**config.mk**
```make
export PLATFORM = asap7
export DESIGN_NAME = ifu_ibuf_mp
export DESIGN_NICKNAME = d
export VERILOG_FILES = /design/src/rtl/ifu_pkg.sv /design/src/rtl/ifu_ibuf_wdec.sv /design/src/rtl/ifu_ibuf_mp.sv
export SDC_FILE = /design/constraint.sdc
export NUM_CORES = 1
export LEC_CHECK = 0
export BUFFER_PORTS_ARGS = -buffer_cell BUFx2_ASAP7_75t_R
export CAP_MARGIN = 5
export CORE_ASPECT_RATIO = 0.7
export CORE_MARGIN = 1.5
export CORE_UTILIZATION = 55
export CORNER = BC
export CTS_CLUSTER_SIZE = 8
export DETAILED_ROUTE_END_ITERATION = 12
export PLACE_DENSITY_LB_ADDON = 0.2
export SYNTH_ARGS = -nofsm -noshare
export SYNTH_HDL_FRONTEND = slang
export SYNTH_SLANG_ARGS = --single-unit
```
**constraint.sdc**
```tcl
# times in ps, capacitances in fF
create_clock -name clk -period 430 [get_ports clk]
set_input_delay 21.5 -clock clk [delete_from_list [all_inputs] [get_ports clk]]
set_output_delay 21.5 -clock clk [all_outputs]
set_load 1 [all_outputs]
```
**src/rtl/ifu_pkg.sv**
```systemverilog
`default_nettype none
// ============================================================================
// ifu_pkg : shared IFU types and constants (instruction word, ibuf pointers)
// Revision: 1.0
// ============================================================================
package ifu_pkg;

   localparam int IFU_INST_LEN   = 32;
   localparam int IFU_IBUF_AW    = 4;
   localparam int IFU_IBUF_DEPTH = 1 << IFU_IBUF_AW;

   // Extra MSB distinguishes full from empty when the index bits match.
   typedef logic [IFU_IBUF_AW:0] ptr_t;

   function automatic logic [IFU_IBUF_AW-1:0] lane_idx(input ptr_t ptr, input int unsigned i);
      ptr_t sum;
      sum = ptr + ptr_t'(i);
      return sum[IFU_IBUF_AW-1:0];
   endfunction

endpackage
`default_nettype wire

```
**src/rtl/ifu_ibuf_wdec.sv**
```systemverilog
`default_nettype none
// ============================================================================
// ifu_ibuf_wdec : per-entry write enable/data decode for a multi-lane ring
// Revision: 1.0
// ============================================================================
module ifu_ibuf_wdec
   import ifu_pkg::*;
#(
   parameter int DATA_LEN   = IFU_INST_LEN,
   parameter int ADDR_WIDTH = IFU_IBUF_AW,
   parameter int ENQ_WIDTH  = 2,
   localparam int DEPTH     = 1 << ADDR_WIDTH,
   localparam int EW        = $clog2(ENQ_WIDTH + 1)
) (
   input  logic [ADDR_WIDTH-1:0]         widx,
   input  logic [EW-1:0]                 enq_num,
   input  logic [ENQ_WIDTH*DATA_LEN-1:0] enq_data,
   output logic [DEPTH-1:0]              wr_en,
   output logic [DEPTH*DATA_LEN-1:0]     wr_data
);

   for (genvar e = 0; e < DEPTH; e++) begin : g_ent
      logic [ADDR_WIDTH-1:0] ofs;
      logic                  en;
      logic [DATA_LEN-1:0]   d;

      // Distance from the write index tells which lane (if any) targets this entry.
      assign ofs = ADDR_WIDTH'(e) - widx;

      always_comb begin
         en = 1'b0;
         d  = '0;
         for (int l = 0; l < ENQ_WIDTH; l++) begin
            if (ofs == ADDR_WIDTH'(l)) begin
               en = (EW'(l) < enq_num);
               d  = enq_data[l*DATA_LEN +: DATA_LEN];
            end
         end
      end

      assign wr_en[e]                        = en;
      assign wr_data[e*DATA_LEN +: DATA_LEN] = d;
   end

endmodule
`default_nettype wire

```
**src/rtl/ifu_ibuf_mp.sv**
```systemverilog
`default_nettype none
// ============================================================================
// ifu_ibuf_mp : multi-lane fetch-to-decode instruction ring buffer with flush
// Revision: 1.0
// ============================================================================
module ifu_ibuf_mp
   import ifu_pkg::*;
#(
   parameter int DATA_LEN   = IFU_INST_LEN,
   parameter int ADDR_WIDTH = IFU_IBUF_AW,
   parameter int ENQ_WIDTH  = 2,
   parameter int DEQ_WIDTH  = 2,
   localparam int DEPTH     = 1 << ADDR_WIDTH,
   localparam int EW        = $clog2(ENQ_WIDTH + 1),
   localparam int DW        = $clog2(DEQ_WIDTH + 1),
   localparam int CW        = ADDR_WIDTH + 1
) (
   input  logic                          clk,
   input  logic                          rst_n,
   input  logic                          flush,
   input  logic [EW-1:0]                 enq_num,
   input  logic [ENQ_WIDTH*DATA_LEN-1:0] enq_data,
   output logic                          enq_ready,
   output logic [DEQ_WIDTH-1:0]          deq_valid,
   output logic [DEQ_WIDTH*DATA_LEN-1:0] deq_data,
   input  logic [DW-1:0]                 deq_num,
   output logic [CW-1:0]                 count,
   output logic                          empty,
   output logic                          full
);

   logic [CW-1:0]             wptr;
   logic [CW-1:0]             rptr;
   logic [CW-1:0]             free;
   logic [CW-1:0]             enq_cnt;
   logic [CW-1:0]             deq_req;
   logic [CW-1:0]             deq_cnt;
   logic                      enq_fire;
   logic [EW-1:0]             wr_num;
   logic [DEPTH-1:0]          wr_en;
   logic [DEPTH*DATA_LEN-1:0] wr_data;
   logic [DATA_LEN-1:0]       mem [DEPTH];

   assign count = wptr - rptr;
   assign free  = CW'(DEPTH) - count;
   assign empty = (count == '0);
   assign full  = (count == CW'(DEPTH));

   // Ready depends only on the registered pointers, never on this cycle's dequeue.
   assign enq_ready = (free >= CW'(ENQ_WIDTH));
   assign enq_fire  = enq_ready && (enq_num != '0) && !flush;
   assign wr_num    = enq_fire ? enq_num : '0;
   assign enq_cnt   = CW'(wr_num);

   assign deq_req = CW'(deq_num);
   assign deq_cnt = (deq_req > count) ? count : deq_req;

   always_ff @(posedge clk or negedge rst_n) begin
      if (!rst_n) begin
         wptr <= '0;
         rptr <= '0;
      end else if (flush) begin
         wptr <= rptr;
      end else begin
         wptr <= wptr + enq_cnt;
         rptr <= rptr + deq_cnt;
      end
   end

   ifu_ibuf_wdec #(
      .DATA_LEN   (DATA_LEN),
      .ADDR_WIDTH (ADDR_WIDTH),
      .ENQ_WIDTH  (ENQ_WIDTH)
   ) u_wdec (
      .widx     (wptr[ADDR_WIDTH-1:0]),
      .enq_num  (wr_num),
      .enq_data (enq_data),
      .wr_en    (wr_en),
      .wr_data  (wr_data)
   );

   always_ff @(posedge clk) begin
      for (int e = 0; e < DEPTH; e++) begin
         if (wr_en[e]) begin
            mem[e] <= wr_data[e*DATA_LEN +: DATA_LEN];
         end
      end
   end

   for (genvar i = 0; i < DEQ_WIDTH; i++) begin : g_rd
      logic [ADDR_WIDTH-1:0] idx;
      assign idx                              = rptr[ADDR_WIDTH-1:0] + ADDR_WIDTH'(i);
      assign deq_data[i*DATA_LEN +: DATA_LEN] = mem[idx];
      assign deq_valid[i]                     = (count > CW'(i));
   end

   a_deq_num_legal : assert property (@(posedge clk) disable iff (!rst_n)
      !flush |-> (deq_req <= count))
      else $warning("ibuf: deq_num %0d exceeds count %0d, clamped", deq_num, count);

endmodule
`default_nettype wire

```
==> Yosys cells after proc, flatten, opt, wreduce, memory -nomap -nowiden <==
Memory sizes are Yosys's and may differ from the RTL's.
Index checks and enable logic that the tools add are counted.
{ "totals": {"ramBits": 512, "in_bits": 71, "output_inout_bits": 74, "ff_bits": 10, "n_memories": 1} }
{ "op_classes": {"addsub": 21, "muxes": 141, "n_reduce_logical": 35, "n_eq_ne": 17, "n_lt_le_gt_ge": 6} }
{ "memory_table": {"columns": ["name", "words", "word_bits", "rd", "rd_ports_with_merged_regs", "write_ports", "line", "source"], "rows": [
  ["mem", 16, 32, 2, 0, 2, "ifu_ibuf_mp.sv:42", "logic [DATA_LEN-1:0] mem [DEPTH];"]
]} }
{ "ops": {"columns": ["op", "count"], "rows": [
  ["$mux 32", 46],
  ["$reduce_or 32->1", 14],
  ["$mux 1", 78],
  ["$eq 4x1->1 const B", 16],
  ["$logic_not 4->1", 16],
  ["$mux 4", 14],
  ["$sub 4x4->4 const A", 8],
  ["$sub 3x4->4 const A", 4],
  ["$gt 5x1->1 const B", 2],
  ["$mux 5", 2],
  ["$sub 1x4->4 const A", 2],
  ["$sub 2x4->4 const A", 2],
  ["$add 5x2->5", 1],
  ["$add 5x5->5", 1],
  ["$eq 5x5->1 const B", 1],
  ["$ge 5x2->1 const B", 1],
  ["$gt 2x5->1", 1],
  ["$logic_not 5->1", 1],
  ["$sub 5x5->5", 1],
  ["$sub 5x5->5 const A", 1],
  ["$add 4x1->4 const B", 1],
  ["$lt 1x2->1 const A", 2],
  ["$logic_and 1x1->1", 2],
  ["$mux 2", 1],
  ["2 further kinds", 2]
]} }

==> Longest topological paths before layout <==
Gate-level depths: netlist of the first run.
{ "depth": {"word_depth": 19, "ltp_mapped": 20} }

==> Cells and area by module <==
Synthesis of the first run repeated with hierarchy kept, for this count alone.
{ "hier_totals": {"hier_cells": 4474, "hier_area_um2": 511.408} }
{ "by_module_without_submodules": {"columns": ["mod", "area_per_inst_um2", "n_inst", "cells_per_inst", "seq_area_each_um2"], "rows": [
  ["ifu_ibuf_mp", 430.547, 1, 3606, 153.090],
  ["ifu_ibuf_wdec", 80.861, 1, 868, 0.000]
]} }

==> Least setup slack after synthesis of the first run <==
OpenSTA, ideal clock, no wires.
{ "synth_path": {"path_type": "reg-to-reg", "start": "register rptr[0]", "end": "register wptr[4]", "arrival_ps": 468.8, "path_stages_with_launch": 21, "n_path_buf": 6, "slack_ps": -53.4, "cell_sequence": "DFFASRHQNx1 -> BUFx3 -> INVx1 -> BUFx2 -> BUFx2 -> BUFx2 -> BUFx2 -> NAND2x1 -> FAx1 -> XNOR2x1 -> XNOR2x2 -> AND2x2 -> AND4x2 -> AO22x2 -> BUFx6f -> AND2x4 -> OR4x1 -> FAx1 -> AND3x1 -> XNOR2x2 -> OA21x2"} }
{ "synth_between": {"elab_chain_len": 8} }
{ "synth_rtl": {"columns": ["element", "line", "source"], "rows": [
  ["from (decl)", "ifu_ibuf_mp.sv:33", "logic [CW-1:0] rptr;"],
  ["from (signal assigned)", "ifu_ibuf_mp.sv:66", "rptr <= rptr + deq_cnt;"],
  ["$sub 5x5->5", "ifu_ibuf_mp.sv:44", "assign count = wptr - rptr;"],
  ["$sub 5x5->5", "ifu_ibuf_mp.sv:45", "assign free = CW'(DEPTH) - count;"],
  ["$ge 5x2->1", "ifu_ibuf_mp.sv:50", "assign enq_ready = (free >= CW'(ENQ_WIDTH));"],
  ["$logic_and 1x1->1 (2 in series)", "ifu_ibuf_mp.sv:51", "assign enq_fire = enq_ready && (enq_num != '0) && !flush;"],
  ["$mux 2", "ifu_ibuf_mp.sv:52", "assign wr_num = enq_fire ? enq_num : '0;"],
  ["$add 5x2->5", "ifu_ibuf_mp.sv:65", "wptr <= wptr + enq_cnt;"],
  ["$mux 5", "ifu_ibuf_mp.sv:62", "end else if (flush) begin"],
  ["to (signal assigned)", "ifu_ibuf_mp.sv:63", "wptr <= rptr;"],
  ["to (signal assigned)", "ifu_ibuf_mp.sv:65", null],
  ["to (decl)", "ifu_ibuf_mp.sv:32", "logic [CW-1:0] wptr;"]
]} }
No other way between the ends.
A chain may end at the register's enable or synchronous reset.

==> Worst setup path in the final report of the first run <==
{ "layout_path": {"start": "register rptr[1]", "end": "output deq_data[33]"} }
{ "layout_between": {"elab_chain_len": 2} }
{ "layout_rtl": {"columns": ["element", "line", "source"], "rows": [
  ["$add 4x1->4", "ifu_ibuf_mp.sv:92", "assign idx = rptr[ADDR_WIDTH-1:0] + ADDR_WIDTH'(i);"],
  ["$mem_v2 16x32", null, null],
  ["to (decl)", "ifu_ibuf_mp.sv:25", "output logic [DEQ_WIDTH*DATA_LEN-1:0] deq_data,"]
]} }
No other way between the ends.

==> flow_metrics.py, run 1 <==
metrics = {
    "timing": {
        "layout_min_cycle_time_ps": 466.9,
        "fmax_mhz": 2142,
        "final_hold_viol_count": 0,
        "slew_viol_final": 0,
        "finalWorstSetupSlack_ps": -36.87,
        "tightest_slew_ps": 280.4,
        "setup_viol": 18,
        "max_slew_margin": 0.1236,
        "grt_setup_unrepaired": "true",
        "period_share": 1.086,
        "clock_skew_ps": 7.087,
    },
    "worst_setup_path": {
        "critPathMaxFanout": 82,
        "critPathArrivalTime_ps": 445,
        "crit_path_max_incr_delay_ps": 81,
        "crit_chain": "BUFx6f > BUFx6f > OA211x2 > OR3x1 > AND3x1 > AO21x1 > BUFx2",
        "worstSetupStartpointType": "flip-flop",
        "r2r_cells": 16,
        "cp.required_ps": 409,
        "crit_slowest_cell": "OA211x2",
        "rrSetupSlack_ps": 32,
        "reg2reg_to": "wptr[4]",
        "cp_common_cell": "BUFx6f",
        "worstSetupPathType": "reg -> out",
        "endpoint_kind": "output port",
        "r2r-start": "rptr[0]",
    },
    "floorplanning": {
        "rows": 106,
        "die_h_um": 31.76,
        "die-area_um2": 1401,
        "boundaryPins": 145,
        "die_w_um": 44.09,
        "core-area_um2": 1175,
        "start_util": 0.5535,
    },
    "layout": {
        "postLayoutCoreUtil": 0.5655,
        "area_delta_synth_final_pct": 2.169,
        "layout-drive-gt1-share": 0.2159,
        "nFillCells": 6138,
        "design_area_um2": 664.2,
        "diodes": 0,
        "nets": 5411,
    },
    "hold_path": {
        "min_from": "enq_data[12]",
        "hold_depth": 4,
        "hold_path_end": "mem[15][12]",
        "hp-class": "in -> reg",
    },
    "clocking": {
        "root_buffer": "BUFx8",
        "cts_tree": "done",
        "htreeDepth": 3,
        "worstSkewPairLatency_ps": 80,
        "clk_pin_slew_ps": 8,
        "cts_buffer_depth": 3,
        "cts_sinks": 522,
        "cts_made_buffers": 75,
    },
    "detailed_routing": {
        "vias_per_cell": 11.13,
        "ant_nets": 0,
        "avgRoutedWirePerCell_um": 4.411,
        "wirelength_um": 24750,
        "dr.pass1.iters": 7,
        "drt_iter0_drc": 2069,
        "drc_errors": 0,
        "vias": 62450,
    },
    "outcome": {
        "violations": "negative setup slack",
        "outcome": "complete, but fails checks",
    },
    "placement": {
        "io_buffers": 144,
        "globalplace.congestion": 0.6242,
        "dpl.hpwl_um": 14470,
        "place_area_um2": 627.6,
    },
    "synthesis": {
        "avgSynthCellArea_um2": 0.1169,
        "synth.distinct_cells": 46,
        "yosys_most_used_dff": "DFFHQNx1",
        "postSynth.asyncResetShare": 0.01916,
        "yosys_register_bits": 522,
        "syn-cell-area_um2": 650.1,
        "ys_seq_area_frac": 0.2355,
        "postSynthCellCount": 5563,
        "yosysWarnings": 1,
    },
    "grt": {
        "grt_pass1_vias": 50170,
        "grt_max_degree": 126,
        "grt-ovfl-total": 0,
        "grt_pass1_wl_um": 33680,
        "gr-usage-all-layers": 0.1989,
    },
    "power": {
        "p_per_area_nw_per_um2": 33460,
        "p_leak_uw": 0.4352,
        "peakVddDrop_v": 0.01660,
    },
    "run": {
        "maxCapViolCount": 0,
    },
}
-- cell usage after synthesis (all sizes together), types with 17 or more instances --
master,count,area (um^2)
AND2,42,3.732
AND3,347,30.36
AND4,265,27.06
AO21,259,22.66
AO22,66,8.675
AO32,178,20.76
AOI21,17,1.983
AOI22,547,79.75
BUF,798,65.39
DFFHQN,512,149.3
INV,397,17.48
NAND2,392,34.41
NOR2,22,1.925
OA21,50,5.103
OA211,369,43.04
OA222,24,4.199
OAI21,273,31.84
OR2,33,2.887
OR3,439,38.40
OR4,460,46.95
-- flip-flops by register name, indices dropped and copies added (netlist names) --
| signal | flops |
|---|---|
| mem | 512 |
| wptr | 5 |
| rptr | 5 |
-- cells in the final DEF, fill, tap and decap left out, types with 17 or more instances in the layout --
master	n
AO32x1	178
OA21x2	50
NAND2x1	388
DFFHQNx1	512
AO21x1	256
BUFx16f	73
AOI21x1	17
BUFx2	254
OR3x1	439
AO22x1	64
OA211x2	369
BUFx3	138
INVx1	389
AND2x2	38
BUFx6f	80
OR2x2	33
OR4x1	460
AND3x1	339
NOR2x1	21
AND4x1	263
OA222x2	24
OAI21x1	273
AOI22x1	547
-- worst max-delay path by stage --
stage	start	endpoint	slack (ps)	cells after the start
5_1_grt	rptr[1]	deq_data[60]	-8	7
4_1_cts	rptr[0]	deq_data[37]	0.007	9
3_3_place_gp	rptr[0]	mem[15][5]	35	11
2_1_floorplan	rptr[0]	wptr[4]	0.4	20
3_5_place_dp	rptr[0]	mem[15][9]	34	11
6_report	rptr[1]	deq_data[33]	-37	7
-- logic make-up after synthesis --
logic type	after synthesis	share of synthesized area
AOI/OAI and AO/OA	1825	0.3462
xor gates and xnor gates	13	0.003230
adders and majority gates	3	0.0009420
buffers and inverters	1195	0.1275
DFF	522	0.2355
other	1	0.00006728
and+or+nand+nor	2004	0.2866
-- layout make-up --
cell class | instances | area [um^2] | area share
inverter | 397 | 17.63 | 0.02654
multi-input combinational | 3847 | 415.0 | 0.6248
clock buffer | 79 | 23.53 | 0.03543
tie | 10 | 0.4374 | 0.0006586
timing repair buffer | 484 | 45.48 | 0.06847
sequential | 522 | 153.1 | 0.2305
tap | 266 | 7.757 | 0.01168
clock inverter | 6 | 1.298 | 0.001954
-- routing by layer --
metal,track usage,wire length (um),up-vias,share of wire
M2,0.4410,7125,32880,0.29
M5,0.04524,954,83,0.039
M7,0.001195,16,-,0.00065
M6,0.005466,118,2,0.0048
M1,-,-,20570,-
M3,0.3666,10770,7886,0.43
M4,0.1218,5771,1028,0.23
-- power by group --
| part | total (uW) | internal, uW | switching [uW] | leakage (uW) |
|---|---|---|---|---|
| sequential | 4480 | 3470 | 1010 | 0.0794 |
| clock | 2480 | 1560 | 922 | 0.0245 |
| combinational | 15300 | 6160 | 9110 | 0.331 |
-- per-stage QoR --
stage | setup TNS, ps | power [uW] | instances | hold slack, ps | worst slack (ps)
after global placement | 0 | 18980 | 5399 | 26.14 | 34.68
after CTS | 0 | 21600 | 5599 | 0.5261 | 0.006606
after detailed placement | 0 | 19040 | 5399 | 26.06 | 33.95
final | -251.5 | 22230 | 5611 | 5.549 | -36.87
after floorplan | 0 | 16920 | 5572 | 4.597 | 0.3805
after global routing | -14.63 | 22510 | 5611 | 2.672 | -8.232
-- worst max-delay path, delay by kind of cell (launching register included) --
family,cells,cell delay (ps)
flops,1,44
simple gates,2,37
compound gates,2,105
buf+inv,3,78
-- what timing repair did --
| item | in CTS | in global routing |
|---|---|---|
| endpoints found under the hold margin | 240 | 0 |
| setup endpoints to repair | 27 | 35 |
| hold buffers | 109 | 0 |
| pin swaps | 5 | 12 |
| setup buffers | 4 | 9 |
| cloned | 2 | 4 |
| resized for setup | 6 | 31 |
(Power assumes the default switching activity.)
==> inputs of run 2 (changes only) <==
- REMOVE_ABC_BUFFERS: unset -> 1
- SYNTH_HIERARCHICAL: unset -> 1
- SYNTH_MINIMUM_KEEP_SIZE: unset -> 0
==> flow_metrics.py, run 2 <==
metrics = {
    "outcome": {
        "outcome": "complete, but fails checks",
        "violations": "negative setup slack",
    },
    "layout": {
        "nFillCells": 5076,
        "nets": 4709,
        "mostFrequentLayoutCell": "AO21x1",
        "layout_common_cells": "AO21x1, NOR2x1, DFFHQNx1",
        "area_delta_synth_final_pct": 8.387,
        "regArea_um2": 153.1,
        "fin_cells": 4880,
        "layout-drive-gt1-share": 0.3760,
        "largest_register_ffs": 512,
        "regMostFlops": "mem",
        "postLayoutCoreUtil": 0.6001,
        "reg_top3": "mem: 512 flops, rptr: 5 flops, wptr: 5 flops",
        "diodes": 0,
        "design_area_um2": 554.3,
        "multi_input_area_um2": 315.5,
    },
    "timing": {
        "max_slew_margin": 0.1830,
        "setup_tns_ps": -151.6,
        "fmax_mhz": 2147,
        "final_hold_viol_count": 0,
        "period_share": 1.083,
        "tightest_slew_ps": 261.5,
        "finalWorstSetupSlack_ps": -35.73,
        "slew_viol_final": 0,
        "layout_min_cycle_time_ps": 465.7,
        "clock_skew_ps": 7.019,
        "grt_setup_unrepaired": "true",
        "setup_viol": 16,
    },
    "synthesis": {
        "avgSynthCellArea_um2": 0.1143,
        "yosys_register_bits": 522,
        "syn-cell-area_um2": 511.4,
        "ys_seq_area_frac": 0.2993,
        "synth_top_area_share": 0.2919,
        "yosys-top-cells-area": "DFFHQNx1, AO21x1, NOR2x1, AND2x2, OA21x2",
        "postSynth.asyncResetShare": 0.01916,
        "yosysMostFrequentCell": "AO21x1",
        "synthTopCellsByCount": "AO21x1, NOR2x1, DFFHQNx1, AND2x2, BUFx2",
        "synth.distinct_cells": 47,
        "yosys.area.top_type": "DFFHQNx1",
        "yosys_most_used_dff": "DFFHQNx1",
        "postSynthCellCount": 4474,
        "yosysWarnings": 33,
    },
    "grt": {
        "gr-usage-all-layers": 0.1688,
        "grt_max_degree": 138,
        "grt-ovfl-total": 0,
        "grt_pass1_wl_um": 23430,
        "grt_pass1_vias": 37520,
    },
    "placement": {
        "place_area_um2": 507.7,
        "post-place-ws_ps": 26.07,
        "io_buffers": 144,
        "placed_cells": 4525,
        "globalplace.congestion": 0.5968,
        "dpl.hpwl_um": 9341,
    },
    "detailed_routing": {
        "vias": 44990,
        "wirelength_um": 16670,
        "avgRoutedWirePerCell_um": 3.416,
        "ant_nets": 0,
        "vias_per_cell": 9.219,
        "drc_errors": 0,
        "dr.pass1.iters": 5,
        "drt_iter0_drc": 1434,
    },
    "worst_setup_path": {
        "crit_buf_inv": 4,
        "crit_path_max_incr_delay_ps": 82,
        "path_delay_family": "compound AO/OA/AOI/OAI gates",
        "endpoint_kind": "output port",
        "crit_chain": "BUFx6f > INVx4 > BUFx10 > OA211x2 > OR4x1 > AND3x1 > AO21x1 > BUFx2",
        "crit_slowest_cell": "OA211x2",
        "cp.required_ps": 409,
        "critPathArrivalTime_ps": 444,
        "worstSetupStartpointType": "flip-flop",
        "r2r_cells": 15,
        "reg2reg_to": "mem[0][30]",
        "r2r-start": "rptr[0]",
        "rrSetupSlack_ps": 5,
        "critPathMaxFanout": 135,
        "worstSetupPathType": "reg -> out",
    },
    "floorplanning": {
        "rows": 94,
        "die_w_um": 39.45,
        "start_util": 0.5536,
        "die_h_um": 28.51,
        "die-area_um2": 1125,
        "boundaryPins": 145,
        "core-area_um2": 923.7,
    },
    "clocking": {
        "cts_tree": "done",
        "clk_pin_slew_ps": 9,
        "cts_buffer_depth": 3,
        "cts_sinks": 522,
        "root_buffer": "BUFx8",
        "cts_made_buffers": 75,
        "worstSkewPairLatency_ps": 79,
        "htreeDepth": 3,
    },
    "power": {
        "p_clk_frac": 0.151,
        "p_per_area_nw_per_um2": 29240,
        "switching_power_uw": 6688,
        "peakVddDrop_v": 0.01250,
        "p_leak_uw": 0.3768,
        "p_int_uw": 9518,
        "power_frac_comb": 0.604,
        "swShare": 0.4127,
        "p_seq_frac": 0.245,
    },
    "hold_path": {
        "hp-class": "in -> reg",
        "hold_depth": 5,
        "min_from": "enq_data[55]",
        "hold_path_end": "mem[4][23]",
    },
    "run": {
        "maxCapViolCount": 0,
    },
}
==> run 2: what timing repair did <==
action / 4_1_cts / 5_1_grt
setup buffers: 2 / 7
gates cloned: 0 / 2
pin swaps: 4 / 15
setup endpoints to repair: 35 / 36
hold buffers: 255 / 1
hold endpoints to repair: 340 / 2
gates resized for setup: 10 / 25
==> run 2: area by class of cell <==
cell class,instances,share of cell area
multi-input combinational,3303,0.5691
sequential,522,0.2762
timing repair buffer,528,0.08065
clock buffer,80,0.04259
inverter,195,0.01594
tap,236,0.01242
clock inverter,6,0.002341
tie,10,0.0007891
==> run 2: kinds of logic after synthesis <==
family / count (synthesis) / share of synthesized area
AO/OA/AOI/OAI: 1593 / 0.3170
XOR/XNOR: 12 / 0.003792
adder cells (fa/ha/maj): 4 / 0.001454
buffers and inverters: 648 / 0.08507
flip-flops: 522 / 0.2993
other: 1 / 0.00008553
AND/OR/NAND/NOR: 1694 / 0.2933
==> run 2: layer usage <==
metal | routed length [um] | track usage | vias up
M5 | 493 | 0.03023 | 24
M6 | 20 | 0 | 2
M3 | 7570 | 0.3245 | 4616
M2 | 5511 | 0.4011 | 23930
M7 | 0 | 0 | -
M1 | - | - | 15840
M4 | 3076 | 0.07026 | 577
==> run 2: worst min-delay path: cells and delay by family <==
family                 cells  cell delay [ps]
AOI/OAI and AO/OA          2               31
buffers and inverters      2               26
and+or+nand+nor            1               14
==> run 2: power groups by stage <==
stage	registers, uW	logic, uW	clock network [uW]
after floorplan	4170	6640	0
after global placement	3990	9280	0
after detailed placement	3990	9330	0
after CTS	3950	9500	2440
after global routing	4000	10000	2510
final	3970	9780	2450
==> run 2: metrics by stage <==
step	hold WS [ps]	power [uW]
5_1_grt	0.3790	16530
6_report	4.487	16210
3_3_place_gp	26.01	13280
2_1_floorplan	4.597	10810
3_5_place_dp	25.97	13310
4_1_cts	0.004247	15900
==> run 2: worst max-delay path by stage <==
stage          cells after the start           end  startpoint
2_1_floorplan                     12    mem[15][0]     rptr[0]
3_3_place_gp                      14    mem[3][26]     rptr[0]
3_5_place_dp                      14     mem[3][1]     rptr[0]
4_1_cts                            9  deq_data[37]     rptr[0]
5_1_grt                           15    mem[0][11]     rptr[0]
6_report                           8   deq_data[5]     rptr[1]
